$ cat src/rtl/train_track_counter.sv
// -----------------------------------------------------------------------------
// train_track_counter
//   Registered track-section counter for the train controller. Advances on
//   sensor `step` pulses in up, down or shuttle mode, supports a saturating
//   synchronous load and a global clock enable.
//
//   Optional feature macro: TRAIN_DWELL_EN
//     defined   -> shuttle mode pauses DWELL_CYCLES enabled cycles at each end
//                  of the line (DWELL state), then reverses.
//     undefined -> no DWELL state; shuttle mode reverses `dir` on the same edge
//                  that `pos` reaches the end; `dwell` is tied low.
// -----------------------------------------------------------------------------
module train_track_counter #(
  parameter int WIDTH        = 4,
  parameter int MAX_POS      = 9,
  parameter int DWELL_CYCLES = 16
) (
  input  logic             clk,
  input  logic             rst_n,
  input  logic             en,
  input  logic             ld,
  input  logic [WIDTH-1:0] ld_val,
  input  logic [1:0]       dir_mode,
  input  logic             step,
  output logic [WIDTH-1:0] pos,
  output logic             dir,
  output logic             at_end,
  output logic             dwell,
  output logic             wrap
);

  localparam logic [1:0] MODE_HOLD    = 2'b00;
  localparam logic [1:0] MODE_UP      = 2'b01;
  localparam logic [1:0] MODE_DOWN    = 2'b10;
  localparam logic [1:0] MODE_SHUTTLE = 2'b11;

  // One spare bit so MAX_POS = 2^WIDTH-1 compares and increments cleanly.
  localparam logic [WIDTH:0] MAX_EXT = (WIDTH+1)'(MAX_POS);

  typedef enum logic [1:0] {
    IDLE  = 2'b00,
    MOVE  = 2'b01,
    DWELL = 2'b10
  } state_t;

  // Reject illegal configurations at elaboration time.
  if (MAX_POS < 1 || MAX_POS > (2**WIDTH) - 1) begin : g_bad_max_pos
    $error("train_track_counter: MAX_POS out of range");
  end
  if (DWELL_CYCLES < 1) begin : g_bad_dwell
    $error("train_track_counter: DWELL_CYCLES must be >= 1");
  end

  state_t state;

  logic [WIDTH:0]   pos_ext;
  logic [WIDTH:0]   up_ext;
  logic [WIDTH:0]   down_ext;
  logic [WIDTH:0]   shuttle_ext;
  logic [WIDTH-1:0] ld_sat;
  logic             at_top;
  logic             at_bot;
  logic             shuttle_up;
  logic             shuttle_lands;

  // Next-position candidates for each mode, all at WIDTH+1 bits.
  // NOTE: every always_comb output gets a value on every path (here all are
  // assigned unconditionally), so no latch can be inferred.
  always_comb begin
    pos_ext     = {1'b0, pos};
    at_top      = (pos_ext == MAX_EXT);
    at_bot      = (pos_ext == '0);
    ld_sat      = ({1'b0, ld_val} > MAX_EXT) ? MAX_EXT[WIDTH-1:0] : ld_val;
    up_ext      = at_top ? '0 : pos_ext + 1'b1;
    down_ext    = at_bot ? MAX_EXT : pos_ext - 1'b1;
    // Already sitting on the end we are heading for: turn round and move away.
    shuttle_up    = dir ? !at_top : at_bot;
    shuttle_ext   = shuttle_up ? pos_ext + 1'b1 : pos_ext - 1'b1;
    shuttle_lands = shuttle_up ? (shuttle_ext == MAX_EXT) : (shuttle_ext == '0);
  end

  // End-of-line flag decoded straight from the registered position.
  assign at_end = at_top || at_bot;

`ifdef TRAIN_DWELL_EN
  localparam int CW = (DWELL_CYCLES > 1) ? $clog2(DWELL_CYCLES) : 1;
  logic [CW-1:0] dwell_cnt;
`else
  assign dwell = 1'b0;
`endif

  // Mode FSM with position, direction, wrap and dwell registers.
  // NOTE: sequential state uses non-blocking assignments only, so every
  // register samples the pre-edge values regardless of statement order.
  always_ff @(posedge clk or negedge rst_n) begin
    if (!rst_n) begin
      pos       <= '0;
      dir       <= 1'b1;
      state     <= IDLE;
      wrap      <= 1'b0;
`ifdef TRAIN_DWELL_EN
      dwell     <= 1'b0;
      dwell_cnt <= '0;
`endif
    end else begin
      wrap <= 1'b0;
      if (en) begin
        if (ld) pos <= ld_sat;

        if (dir_mode == MODE_HOLD) begin
          state <= IDLE;
`ifdef TRAIN_DWELL_EN
          dwell <= 1'b0;
`endif
        end else if (ld) begin
          // A load overrides any step and ends a dwell without reversing.
          state <= MOVE;
`ifdef TRAIN_DWELL_EN
          dwell <= 1'b0;
`endif
        end else begin
          case (state)
            IDLE: state <= MOVE;

            MOVE: begin
              if (step) begin
                case (dir_mode)
                  MODE_UP: begin
                    pos  <= up_ext[WIDTH-1:0];
                    wrap <= at_top;
                    dir  <= 1'b1;
                  end
                  MODE_DOWN: begin
                    pos  <= down_ext[WIDTH-1:0];
                    wrap <= at_bot;
                    dir  <= 1'b0;
                  end
                  default: begin
                    pos <= shuttle_ext[WIDTH-1:0];
`ifdef TRAIN_DWELL_EN
                    dir <= shuttle_up;
                    if (shuttle_lands) begin
                      state     <= DWELL;
                      dwell     <= 1'b1;
                      dwell_cnt <= CW'(DWELL_CYCLES - 1);
                    end
`else
                    dir <= shuttle_up ^ shuttle_lands;
`endif
                  end
                endcase
              end
            end

`ifdef TRAIN_DWELL_EN
            DWELL: begin
              if (dir_mode != MODE_SHUTTLE) begin
                // Leaving shuttle mode aborts the dwell; keep direction.
                state <= MOVE;
                dwell <= 1'b0;
              end else if (dwell_cnt == '0) begin
                state <= MOVE;
                dwell <= 1'b0;
                dir   <= !dir;
              end else begin
                dwell_cnt <= dwell_cnt - 1'b1;
              end
            end
`endif

            default: state <= IDLE;
          endcase
        end
      end
    end
  end

endmodule

$ cat config.mk
export PLATFORM = asap7
export DESIGN_NAME = train_track_counter
export DESIGN_NICKNAME = d
export VERILOG_FILES = /design/src/rtl/train_track_counter.sv
export SDC_FILE = /design/constraint.sdc
export NUM_CORES = 1
export LEC_CHECK = 0
export ABC_AREA = 1
export BUFFER_PORTS_ARGS = -buffer_cell BUFx2_ASAP7_75t_R
export CAP_MARGIN = 5
export CORE_AREA = 1 1 5.8 7.1
export CORNER = WC
export CTS_CLUSTER_SIZE = 30
export DETAILED_ROUTE_END_ITERATION = 16
export DIE_AREA = 0 0 6.8 8.1
export HOLD_SLACK_MARGIN = 10.0
export PLACE_DENSITY = 0.74
export REMOVE_ABC_BUFFERS = 1
export SETUP_SLACK_MARGIN = 15.0
export SLEW_MARGIN = 30
export SYNTH_ARGS = -nofsm -noshare
export SYNTH_HDL_FRONTEND = slang
export SYNTH_SLANG_ARGS = --single-unit
$ cat constraint.sdc
# times in ps, capacitances in fF
create_clock -name clk -period 360 [get_ports clk]
set_input_delay 54 -clock clk [delete_from_list [all_inputs] [get_ports clk]]
set_output_delay 54 -clock clk [all_outputs]
set_load 0.5 [all_outputs]
==> results, run 1 <==
- The flow ran to the end, but the final reports show violations.
- The final reports fail on negative setup slack.
- The setup slack on the worst flop-to-flop path is -9 ps.
- The worst register-to-register path begins at pos[2]$_DFFE_PN0P_.
- Setup slack on the critical path of the routed design comes to -13.2 ps.
- After detailed routing, the M3 layer carries 154 um of wire.
- The type of element launching the critical path is a flop.
- The commonest cells after synthesis are INVx1_ASAP7_75t_R (14), NOR2x1_ASAP7_75t_R (13), AOI21x1_ASAP7_75t_R (11), NAND2x1_ASAP7_75t_R (10), OAI21x1_ASAP7_75t_R (9).
- The area growth from synthesis to layout is 33.3%.
- The library cell with the largest summed area after synthesis is DFFASRHQNx1_ASAP7_75t_R.
- For this block, wires on M2 add up to 97 um.
- The final antenna diode count is 0.
- In the synthesized netlist the async set-or-reset flop fraction comes to 100%.
- The worst-case clock skew is 3.19 ps.
- The clock network latency to the later pin of the worst-skew pair is 55 ps.
- The total wire length is 282 um.
- The number of max-capacitance violations reported is 0.
- The maximum clock insertion buffer count is 2.
- The combined area of all synthesized cells is 13.3 um2.
- Setup total negative slack on the finished layout was measured at -42.3 ps.
- The total power is 108 uW.
- The aggregate global routing overflow is 0.
- The final critical-path share of the clock period is 104%.
- The origin of the worst setup path is pos[2]$_DFFE_PN0P_.
- The wire length of the first global-routing pass is 464 um.
- The worst path in the final design needs a cycle of 373 ps, including I/O delays and setup.
- The number of different library cells used by synthesis comes to 27.
- The endpoint identified for the worst register-to-register timing path is pos[2]$_DFFE_PN0P_.
- For this run, the number of Yosys warnings is 1.
- The number of detailed-routing iterations run before antenna repair is 2.
- The analysis attributes to cell leakage a power of 0.175 uW.
- The placed cell count is 195.
- The root buffer cell chosen for the clock tree is BUFx2_ASAP7_75t_R.
- The most common cell in the synthesized netlist is INVx1_ASAP7_75t_R.
- Dividing the detail-routed wire length by the instance count gives 1.38 um.
- Dividing the detail-routed via count by the number of cells gives 5.47.
- The number of nets in the layout is 173.
- The proportion of layout cells with a drive suffix above 1 is 43.5%.
- The violation count after the first detailed-routing iteration is 13.
- The top cell type by area accounts for 20.0% of the synthesized area.
- The worst pin sits at a relative slew slack of 72.1%.
- The final setup violation count is 6.
- The remaining number of nets flagged by the antenna check after routing is 0.
- Entering global routing, the biggest net connects 8 pins.
- The final-report hold violation count came to 0.
- The setup path with the least slack is of type flop to output port.
- Timing analysis after detailed placement gives a worst setup slack of -8.41 ps.
- Setup repair after global routing could not meet its margin everywhere.
- The wire-length estimate of the detail-placed layout is 234 um.
- By area the synthesized netlist is led by DFFASRHQNx1_ASAP7_75t_R (20%), AOI21x1_ASAP7_75t_R (9.6%), NOR2x1_ASAP7_75t_R (8.6%).
- The path class of the tightest hold or removal check is primary input to async pin.
- The mean cell area of the mapped netlist is 0.113 um2.
- The CTS tree is done.
- The detailed-route via count is 1,122.
- In the final layout, flip-flops and latches occupy 2.65 um2.
- The count of clock tree sinks is 7.
- At the pin with the least slew margin, the transition time is 89.3 ps.
- The most common flop cell mapped by yosys is DFFASRHQNx1_ASAP7_75t_R.
- In this run the worst path has a maximum fanout of 4.
- The total count of max-transition violations in the final report is 0.
- The chip height is 8.10 um.
- The clock input transition at the sequential cells of the worst setup and hold paths is 22 ps.
- The worst setup path is captured at an output port.
- The post-detailed-route DRC marker count is 0.
- The count of buffers from port buffering is 17.
- The power density of the placed cells is 6090 nW/um2.
- The number of global-route vias before repair was 1,050.
- The total CTS buffers is 3.
- The final cell count without fillers is 205.
- In the final layout, the multi-input gates occupy 8.81 um2.
- The total area inside the core boundary comes to 28.2 um2.
- The weighted congestion reported at the end of routability-driven placement is 0.471.
- After detailed routing, the M4 layer carries 17 um of wire.
- CTS built an H-tree with a depth of 1.
- The number of cells on the worst reg-to-reg path is 8.
- The required time of the worst setup path is 306 ps.
- The layout has 183 filler cells.
- Global routing used 6.68% of the available tracks.
- The most critical setup path has its endpoint at at_end.
- Based on the critical path, the design can be clocked at up to 2.68 GHz.
- The cell count after synthesis came out at 118.
- The initial core utilization is 47.1%.
- Data arrives at the worst endpoint at 319 ps.
- The fraction of the yosys area taken by sequential cells is 20.0%.
- The floorplan row count is 22.
- The synthesized design contains 7 register bits.
- The width of the die is 6.80 um.
- The die covers 55.1 um2.
- 19 I/O pins were placed.
- The worst-case vdd ir drop is 2.71 mV.
-- report_power, final --
group | total (uW) | leakage (uW) | internal (uW) | switching (uW)
registers | 21.4 | 0.0173 | 18.6 | 2.78
logic | 71.5 | 0.154 | 33.6 | 37.7
clock network | 15.1 | 0.00377 | 8.68 | 6.43
total | 108 | 0.175 | 60.9 | 46.9
-- final cells by class --
class                   count  share of cell area [%]
multi-input cells          82                    49.7
repair buffers             39                    18.4
flip-flops and latches      7                    15.0
well taps                  44                    7.24
inverters                  21                    6.09
tie cells                   8                    1.97
clock buffers               4                    1.64
-- cell families (layout without fill, tap and decap cells) --
kind of cell | count (synthesis) | in the layout | share of synthesized area [%]
AO/OA/AOI/OAI | 36 | 36 | 30.0
flip-flops | 7 | 7 | 20.0
buffers and inverters | 27 | 64 | 13.2
XOR/XNOR | 4 | 4 | 4.82
AND/OR/NAND/NOR | 42 | 42 | 31.4
other | 2 | 8 | 0.658
-- critical path: stages, from the launching register on --
cell and delay, ps:
DFFASRHQNx1_ASAP7_75t_R 105, BUFx3_ASAP7_75t_R 42, NAND2x2_ASAP7_75t_R 22, NOR2x2_ASAP7_75t_R 30, AO21x1_ASAP7_75t_R 38, BUFx3_ASAP7_75t_R 26
-- cells in the final DEF, fill, tap and decap left out, types with 3 or more instances in the layout --
cell                      n
INVx2_ASAP7_75t_R         3
BUFx6f_ASAP7_75t_R        5
BUFx2_ASAP7_75t_R        34
OAI21x1_ASAP7_75t_R       9
NOR2x1_ASAP7_75t_R       13
BUFx3_ASAP7_75t_R         4
OR3x1_ASAP7_75t_R         3
DFFASRHQNx1_ASAP7_75t_R   7
TIEHIx1_ASAP7_75t_R       7
AO21x1_ASAP7_75t_R        8
XOR2x2_ASAP7_75t_R        3
AOI21x1_ASAP7_75t_R      11
OA211x2_ASAP7_75t_R       5
AND2x2_ASAP7_75t_R        5
INVx3_ASAP7_75t_R         4
NAND3x1_ASAP7_75t_R       3
NAND2x1_ASAP7_75t_R      10
INVx1_ASAP7_75t_R        14
-- metrics by stage --
stage | hold WS [ps] | utilization [%] | area, um2
final | 18.6 | 62.8 | 17.7
after global routing | 16.0 | 62.8 | 17.7
after CTS | 18.4 | 61.8 | 17.4
after detailed placement | 55.3 | 59.9 | 16.9
after global placement | 55.2 | 59.9 | 16.9
after floorplan | 11.2 | - | 12.9
-- routing by layer --
metal | GRT usage [%] | vias to the layer above | part of all wire, %
M1 | - | 457 | -
M2 | 13.7 | 598 | 34
M3 | 14.4 | 51 | 55
M4 | 1.69 | 16 | 6.0
M5 | 2.48 | 0 | 4.6
M6 | 0 | 0 | 0
M7 | 0 | - | 0
-- state kept, by name, indices dropped and copies added, names as in the netlist --
register and count:
pos 4, state 1, dir 1, wrap 1
-- worst min-delay path by stage --
stage	startpoint	endpoint	slack (ps)	cells after the start
floorplan	rst_n	dir$_DFFE_PN1P_	11	0
global placement	rst_n	wrap$_DFF_PN0_	55	1
detailed placement	rst_n	pos[0]$_DFFE_PN0P_	55	1
CTS	rst_n	state[0]$_DFFE_PN0P_	18	2
global route	rst_n	pos[2]$_DFFE_PN0P_	16	2
finish	rst_n	pos[2]$_DFFE_PN0P_	19	2
-- timing repair --
action / 4_1_cts / 5_1_grt
resized for setup: 2 / 0
setup buffers: 2 / 3
hold endpoints to repair: 7 / 0
gates cloned: 0 / 0
hold buffers: 1 / 0
endpoints found under the setup margin: 7 / 7
pin swaps: 2 / 3
Power figures use the tool's default switching activity.
==> run 2: changes to the inputs <==
--- a/config.mk
+++ b/config.mk
@@ -8,13 +8,13 @@
 export ABC_AREA = 1
 export BUFFER_PORTS_ARGS = -buffer_cell BUFx2_ASAP7_75t_R
 export CAP_MARGIN = 5
-export CORE_AREA = 1 1 5.8 7.1
+export CORE_AREA = 1 1 6.3 6.5
 export CORNER = WC
 export CTS_CLUSTER_SIZE = 30
 export DETAILED_ROUTE_END_ITERATION = 16
-export DIE_AREA = 0 0 6.8 8.1
+export DIE_AREA = 0 0 7.3 7.5
 export HOLD_SLACK_MARGIN = 10.0
-export PLACE_DENSITY = 0.74
+export PLACE_DENSITY = 0.75
 export REMOVE_ABC_BUFFERS = 1
 export SETUP_SLACK_MARGIN = 15.0
 export SLEW_MARGIN = 30
==> run 2 against run 1 <==
  * The run still ends with negative setup slack unresolved
  * Highest routed layer unchanged
  * Cell area is 1.9% higher
  * First-iteration DRC count rose by 23%
  * Combinational power up 4.1%
  * Sequential share of layout area down 0.28 points
  * Maximum frequency rose by 2.6%
  * Via count up 3.4%
  * Clock power hardly changed
  * Final cell count fell by 0.49%
  * Sequential power barely moved
  * Largest cell class unchanged
  * Count of clock-buffer cells in the layout stayed put
  * Register-to-register slack improved by 6 ps
==> results, run 2 (same netlist as run 1, synthesis figures left out) <==
- The M3 wire length is 150 um (was 154 um).
- The largest net degree at the start of global routing is 8 (unchanged).
- The CTS tree is done (unchanged).
- The flip-flop count of the largest register, all copies and words added is 4 (unchanged).
- The worst-case setup slack after placement was -7.06 ps (was -8.41 ps).
- The worst hold margin is 18.1 ps (was 18.6 ps).
- The worst relative slew slack is 70.9% (was 72.1%).
- The required time of the worst setup path was 385 ps (was 306 ps).
- The total wire length came to 287 um (was 282 um).
- The M2 wire length came to 98 um (was 97 um).
- The worst hold-check path type is primary input to async pin (unchanged).
- The maximum clock frequency is 2.75 GHz (was 2.68 GHz).
- The per-cell routed wire length was 1.41 um (was 1.38 um).
- The footprint of the multi-input gates came to 8.86 um2 (was 8.81 um2).
- The floorplan row count was 20 (was 22).
- The violation count after the first detailed-routing iteration was 16 (was 13).
- The maximum level of the CTS H-tree is 1 (unchanged).
- The worst-case vdd ir drop is 3.17 mV (was 2.71 mV).
- The remaining number of nets flagged by the antenna check after routing came to 0 (unchanged).
- The number of max-capacitance violations reported is 0 (unchanged).
- The most common library cell in the layout ignoring fill and taps is BUFx2_ASAP7_75t_R (unchanged).
- The area growth from synthesis to layout is 35.9% (was 33.3%).
- The clock network latency to the later pin of the worst-skew pair is 55 ps (about the same).
- The final-report hold violation count is 0 (unchanged).
- The top-level I/O count is 19 (unchanged).
- The wire length of the first global-routing pass is 487 um (was 464 um).
- The total CTS buffers is 3 (unchanged).
- The detailed-route via count came to 1,160 (was 1,122).
- The via density per instance is 5.69 (was 5.47).
- The clock input transition at the sequential cells of the worst setup and hold paths is 23 ps (was 22 ps).
- The minimum clock period after layout was 364 ps (was 373 ps).
- The count of clock tree sinks is 7 (unchanged).
- The final setup violation count is 4 (was 6).
- The area of the die is 54.8 um2 (was 55.1 um2).
- The post-detailed-route DRC marker count is 0 (unchanged).
- The type of element launching the critical path is a flop (unchanged).
- The final HPWL from detailed placement is 230 um (was 234 um).
- The power density of the placed cells came to 6150 nW/um2 (was 6090 nW/um2).
- RSZ-0062 raised after global routing: true (unchanged).
- The area taken by flip-flops and latches was 2.65 um2 (unchanged).
- The final antenna diode count is 0 (unchanged).
- The initial core utilization is 47.0% (was 47.1%).
- The aggregate global routing overflow is 0 (unchanged).
- The width of the die is 7.30 um (was 6.80 um).
- Status: finished with violations (unchanged).
- The final critical-path share of the clock period is 101% (was 104%).
- The post-route setup TNS came to -8.83 ps (was -42.3 ps).
- The global-route usage over all layers is 6.95% (was 6.68%).
- The total count of max-transition violations in the final report is 0 (unchanged).
- The chip height is 7.50 um (was 8.10 um).
- Failing checks: negative setup slack (unchanged).
- Commonest cells after routing, fill and taps aside: BUFx2_ASAP7_75t_R (35), INVx1_ASAP7_75t_R (14), NOR2x1_ASAP7_75t_R (13), AOI21x1_ASAP7_75t_R (11) (was BUFx2_ASAP7_75t_R (34), INVx1_ASAP7_75t_R (14), NOR2x1_ASAP7_75t_R (13), AOI21x1_ASAP7_75t_R (11), NAND2x1_ASAP7_75t_R (10)).
- The number of detailed-routing iterations run before antenna repair came to 2 (unchanged).
- The core region area is 28.3 um2 (was 28.2 um2).
- The weighted congestion reported at the end of routability-driven placement is 0.505 (was 0.471).
- The worst setup slack after layout is -3.61 ps (was -13.2 ps).
- The count of buffers from port buffering is 17 (unchanged).
- The kind of critical path is flop to flop (was flop to output port).
- The routed length on M4 is 23 um (was 17 um).
- The total power came to 111 uW (was 108 uW).
- The worst-case clock skew is 3.06 ps (was 3.19 ps).
- The root cell of the clock tree is BUFx2_ASAP7_75t_R (unchanged).
- The proportion of layout cells with a drive suffix above 1 was 45.1% (was 43.5%).
- The maximum clock insertion buffer count is 2 (unchanged).
- The endpoint kind of the worst setup timing path was a flop (was output port).
- The register containing the most flip-flops in the final layout is pos (unchanged).
- The number of filler instances in the final layout is 156 (was 183).
- The slew at the pin closest to its max-slew limit was 93.1 ps (was 89.3 ps).
- The arrival time of the worst setup path is 389 ps (was 319 ps).
- The standby leakage power is 0.184 uW (was 0.175 uW).
- The number of nets in the layout is 176 (was 173).
- The number of global-route vias before repair was 1,130 (was 1,050).
- The largest fanout of any net on the critical path is 5 (was 4).
[run 2: cell types whose count changed in the layout (fill, tap and decap cells not counted)]
cell	change
INVx5_ASAP7_75t_R	+1
INVx3_ASAP7_75t_R	-1
NAND2x2_ASAP7_75t_R	+1
BUFx6f_ASAP7_75t_R	+2
NAND2x1_ASAP7_75t_R	-1
BUFx2_ASAP7_75t_R	+1
[run 2: power by group]
part | switching, uW | internal [uW]
sequential | 2.70 | 18.6
combinational | 39.4 | 34.9
clock | 6.61 | 8.68
total | 48.7 | 62.2
[run 2: worst max-delay path, cell delays in order (launching register included)]
cell and delay (ps):
DFFASRHQNx1_ASAP7_75t_R 92, BUFx6f_ASAP7_75t_R 40, NOR2x2_ASAP7_75t_R 22, INVx3_ASAP7_75t_R 16, OAI21x1_ASAP7_75t_R 43, BUFx3_ASAP7_75t_R 43, NAND3x1_ASAP7_75t_R 15, AOI21x1_ASAP7_75t_R 21
OAI21x1_ASAP7_75t_R 20, AOI21x1_ASAP7_75t_R 18
[run 2: area by class of cell]
class	count	area share, %
multi-input cells	82	49.1
repair buffers	42	20.1
flip-flops and latches	7	14.7
well taps	40	6.46
inverters	21	6.13
tie cells	8	1.94
clock buffers	4	1.61
[run 2: timing repair]
item,CTS,global route
hold buffers,1,0
setup endpoints to repair,6,6
setup buffers,10,1
endpoints found under the hold margin,7,0
pin swaps,8,4
gates resized for setup,10,0
[run 2: stage by stage]
stage               instance area, um2  instances  utilization (%)
finish                            18.1        204             63.9
CTS                               18.0        203             63.6
floorplan                         12.9        118                -
global placement                  16.5        188             58.2
detailed placement                16.5        188             58.2
global route                      18.1        204             63.9
[run 2: path summary, 6_finish.rpt]
check	start	endpoint	slack [ps]	cells after the start
setup / recovery	pos[0]$_DFFE_PN0P_	pos[2]$_DFFE_PN0P_	-4	9
hold / removal	rst_n	pos[3]$_DFFE_PN0P_	18	2
setup reg to reg	pos[0]$_DFFE_PN0P_	pos[2]$_DFFE_PN0P_	-4	9
hold reg to reg	state[0]$_DFFE_PN0P_	state[0]$_DFFE_PN0P_	113	2
max in group asynchronous	rst_n	dir$_DFFE_PN1P_	304	2
min in group clk	en	pos[3]$_DFFE_PN0P_	44	3
[run 2: per-layer routing]
layer  track usage, %  vias up  part of all wire [%]
M1                  -      463                     -
M2               14.8      610                    34
M3               14.9       68                    52
M4              0.871       19                   8.0
M5               2.97        0                   4.9
M6                  0        0                     0
M7                  0        -                     0
==> run 3: changes to the inputs <==
==> constraint.sdc (replaced) <==
# times in ps, capacitances in fF
create_clock -name clk -period 360 [get_ports clk]
set_input_delay 36 -clock clk [delete_from_list [all_inputs] [get_ports clk]]
set_output_delay 36 -clock clk [all_outputs]
set_load 0.5 [all_outputs]
==> run 3 against run 2 <==
  * The flow still finishes with violations (negative setup slack)
  * Sequential power barely moved
  * Setup slack better by 0.58 ps
  * Combinational power down 5.4%
  * Cell area fell by 4.1%
  * Global-route usage is 0.35 points lower
  * Worst hold slack better by 5.4 ps
  * Non-clock buffer count fell by 6
  * First-iteration DRC count decreased by 6.3%
  * Critical endpoint is now dir$_DFFE_PN1P_
  * Largest power group unchanged
  * Wire length is 1.4% lower
==> results, run 3 (same netlist as run 1, synthesis figures left out) <==
- Status: finished with violations (unchanged).
- Failing checks: negative setup slack (unchanged).
- The type of element launching the critical path is a flop (unchanged).
- The arrival time of the worst setup path was 389 ps (about the same).
- The maximum clock insertion buffer count is 2 (unchanged).
- The routed length on M4 is 23 um (unchanged).
- The remaining number of nets flagged by the antenna check after routing is 0 (unchanged).
- The final setup violation count is 1 (was 4).
- The maximum clock frequency is 2.75 GHz (about the same).
- The largest fanout of any net on the critical path came to 5 (unchanged).
- The global-route usage over all layers is 6.60% (was 6.95%).
- The count of buffers from port buffering is 17 (unchanged).
- The number of max-capacitance violations reported was 0 (unchanged).
- The total wire length is 283 um (was 287 um).
- The root cell of the clock tree is BUFx2_ASAP7_75t_R (unchanged).
- The final HPWL from detailed placement is 232 um (was 230 um).
- The register containing the most flip-flops in the final layout is pos (unchanged).
- The M3 wire length came to 155 um (was 150 um).
- The top-level I/O count is 19 (unchanged).
- The cell type of the slowest stage on the worst timing path is DFFASRHQNx1_ASAP7_75t_R (unchanged).
- The worst relative slew slack is 71.3% (was 70.9%).
- The post-detailed-route DRC marker count is 0 (unchanged).
- The dominant delay contributor by cell family on the critical path is simple AND/OR/NAND/NOR gates (was compound AO/OA/AOI/OAI gates).
- The wire length of the first global-routing pass was 471 um (was 487 um).
- The total CTS buffers came to 3 (unchanged).
- The standby leakage power is 0.168 uW (was 0.184 uW).
- The worst setup slack after layout was -3.02 ps (was -3.61 ps).
- The worst hold margin is 23.4 ps (was 18.1 ps).
- The minimum clock period after layout is 363 ps (was 364 ps).
- The number of nets in the layout is 170 (was 176).
- The via density per instance came to 5.73 (was 5.69).
- The most common library cell in the layout ignoring fill and taps is BUFx2_ASAP7_75t_R (unchanged).
- The post-layout utilization of the core is 61.2% (was 63.9%).
- The largest net degree at the start of global routing was 9 (was 8).
- The final critical-path share of the clock period was 101% (about the same).
- The total count of max-transition violations in the final report is 0 (unchanged).
- The M2 wire length is 89 um (was 98 um).
- The initial core utilization is 47.0% (unchanged).
- The maximum level of the CTS H-tree came to 1 (unchanged).
- The slew at the pin closest to its max-slew limit was 92.0 ps (was 93.1 ps).
- Commonest cells after routing, fill and taps aside: BUFx2_ASAP7_75t_R (32), INVx1_ASAP7_75t_R (14), NOR2x1_ASAP7_75t_R (13), AOI21x1_ASAP7_75t_R (11) (was BUFx2_ASAP7_75t_R (35), INVx1_ASAP7_75t_R (14), NOR2x1_ASAP7_75t_R (13), AOI21x1_ASAP7_75t_R (11)).
- The worst hold-check path type was primary input to async pin (unchanged).
- The number of detailed-routing iterations run before antenna repair came to 2 (unchanged).
- The total buffers and inverters traversed by the critical path is 1 (was 3).
- The violation count after the first detailed-routing iteration is 15 (was 16).
- The worst-case setup slack after placement is -5.20 ps (was -7.06 ps).
- The CTS tree is done (unchanged).
- The aggregate global routing overflow is 0 (unchanged).
- The total power is 107 uW (was 111 uW).
- The area of all placed cells without fillers is 17.3 um2 (was 18.1 um2).
- The power density of the placed cells is 6150 nW/um2 (about the same).
- The area after detailed placement is 16.4 um2 (was 16.5 um2).
- The clock input transition at the sequential cells of the worst setup and hold paths was 22 ps (was 23 ps).
- The worst-case clock skew is 3.53 ps (was 3.06 ps).
- The stage delay of the slowest cell on the critical path is 118 ps (was 92 ps).
- The area growth from synthesis to layout is 30.3% (was 35.9%).
- The most numerous cell type found on the critical path is NAND2x1_ASAP7_75t_R.
- The flip-flop count of the largest register, all copies and words added is 4 (unchanged).
- The chip height is 7.50 um (unchanged).
- Worst path cell trace: NOR2x2 > INVx3 > OAI21x1 > NAND2x1 > NAND2x1 > OR3x1 > AOI21x1 (was BUFx6f > NOR2x2 > INVx3 > OAI21x1 > BUFx3 > NAND3x1 > AOI21x1 > OAI21x1 > AOI21x1).
- The floorplan row count is 20 (unchanged).
- The final antenna diode count was 0 (unchanged).
- The proportion of layout cells with a drive suffix above 1 is 43.0% (was 45.1%).
- The detailed-route via count was 1,135 (was 1,160).
- The clock network latency to the later pin of the worst-skew pair came to 54 ps (was 55 ps).
- The weighted congestion reported at the end of routability-driven placement was 0.503 (was 0.505).
- The endpoint kind of the worst setup timing path is a flop (unchanged).
- The per-cell routed wire length is 1.43 um (was 1.41 um).
- The area of the die is 54.8 um2 (unchanged).
- The core region area is 28.3 um2 (unchanged).
- The number of global-route vias before repair came to 1,113 (was 1,130).
- The required time of the worst setup path is 386 ps (was 385 ps).
- RSZ-0062 raised after global routing: true (unchanged).
- The kind of critical path is flop to flop (unchanged).
- The worst-case vdd ir drop is 3.04 mV (was 3.17 mV).
- The width of the die is 7.30 um (unchanged).
- The final-report hold violation count is 0 (unchanged).
- The count of clock tree sinks came to 7 (unchanged).
run 3: cell count changes in the layout (fill, tap and decap cells not counted), sizes merged:
cell  change
BUF       -6
run 3: stage by stage:
step,std cells,TNS [ps]
finish,198,-3.02
global route,198,-31.4
CTS,197,0
detailed placement,187,-9.00
global placement,187,-0.660
floorplan,118,-46.5
run 3: worst register-to-register path, delay by kind of cell (launching register included):
| kind | cells | stage delay, ps |
|---|---|---|
| buf+inv | 1 | 18 |
| flops | 1 | 118 |
| simple gates | 4 | 149 |
| compound gates | 2 | 51 |
run 3: final cells by class:
type / instances / area [um2]
Sequential cell: 7 / 2.65
Tap cell: 40 / 1.17
Tie cell: 8 / 0.350
Inverter: 21 / 1.08
Clock buffer: 4 / 0.292
Fill cell: 162 / 11.0
Multi-Input combinational cell: 82 / 8.86
Timing Repair Buffer: 36 / 2.92
run 3: routing by layer:
layer	vias to the layer above	part of all wire (%)	GRT usage (%)
M2	599	31	13.9
M5	0	5.3	2.82
M4	16	8.1	0.950
M1	451	-	-
M6	0	0	0
M3	69	55	14.2
M7	-	0	0
run 3: final timing paths:
check / start / endpoint / slack [ps] / cells past startpoint
worst max-delay path: pos[3]$_DFFE_PN0P_ / dir$_DFFE_PN1P_ / -3 / 7
worst min-delay path: rst_n / pos[2]$_DFFE_PN0P_ / 23 / 3
worst max register to register: pos[3]$_DFFE_PN0P_ / dir$_DFFE_PN1P_ / -3 / 7
worst min register to register: state[0]$_DFFE_PN0P_ / state[0]$_DFFE_PN0P_ / 114 / 2
max in group asynchronous: rst_n / dir$_DFFE_PN1P_ / 299 / 3
min in group clk: en / pos[2]$_DFFE_PN0P_ / 28 / 3
run 3: repair_timing:
action	CTS	global route
hold buffers	2	0
setup buffers	4	1
setup endpoints to repair	6	7
hold endpoints to repair	7	0
pin swaps	9	6
resized for setup	2	3
run 3: report_power, final:
part | internal, uW | switching [uW]
Clock | 8.68 | 6.14
Combinational | 31.7 | 38.6
Sequential | 18.6 | 2.76
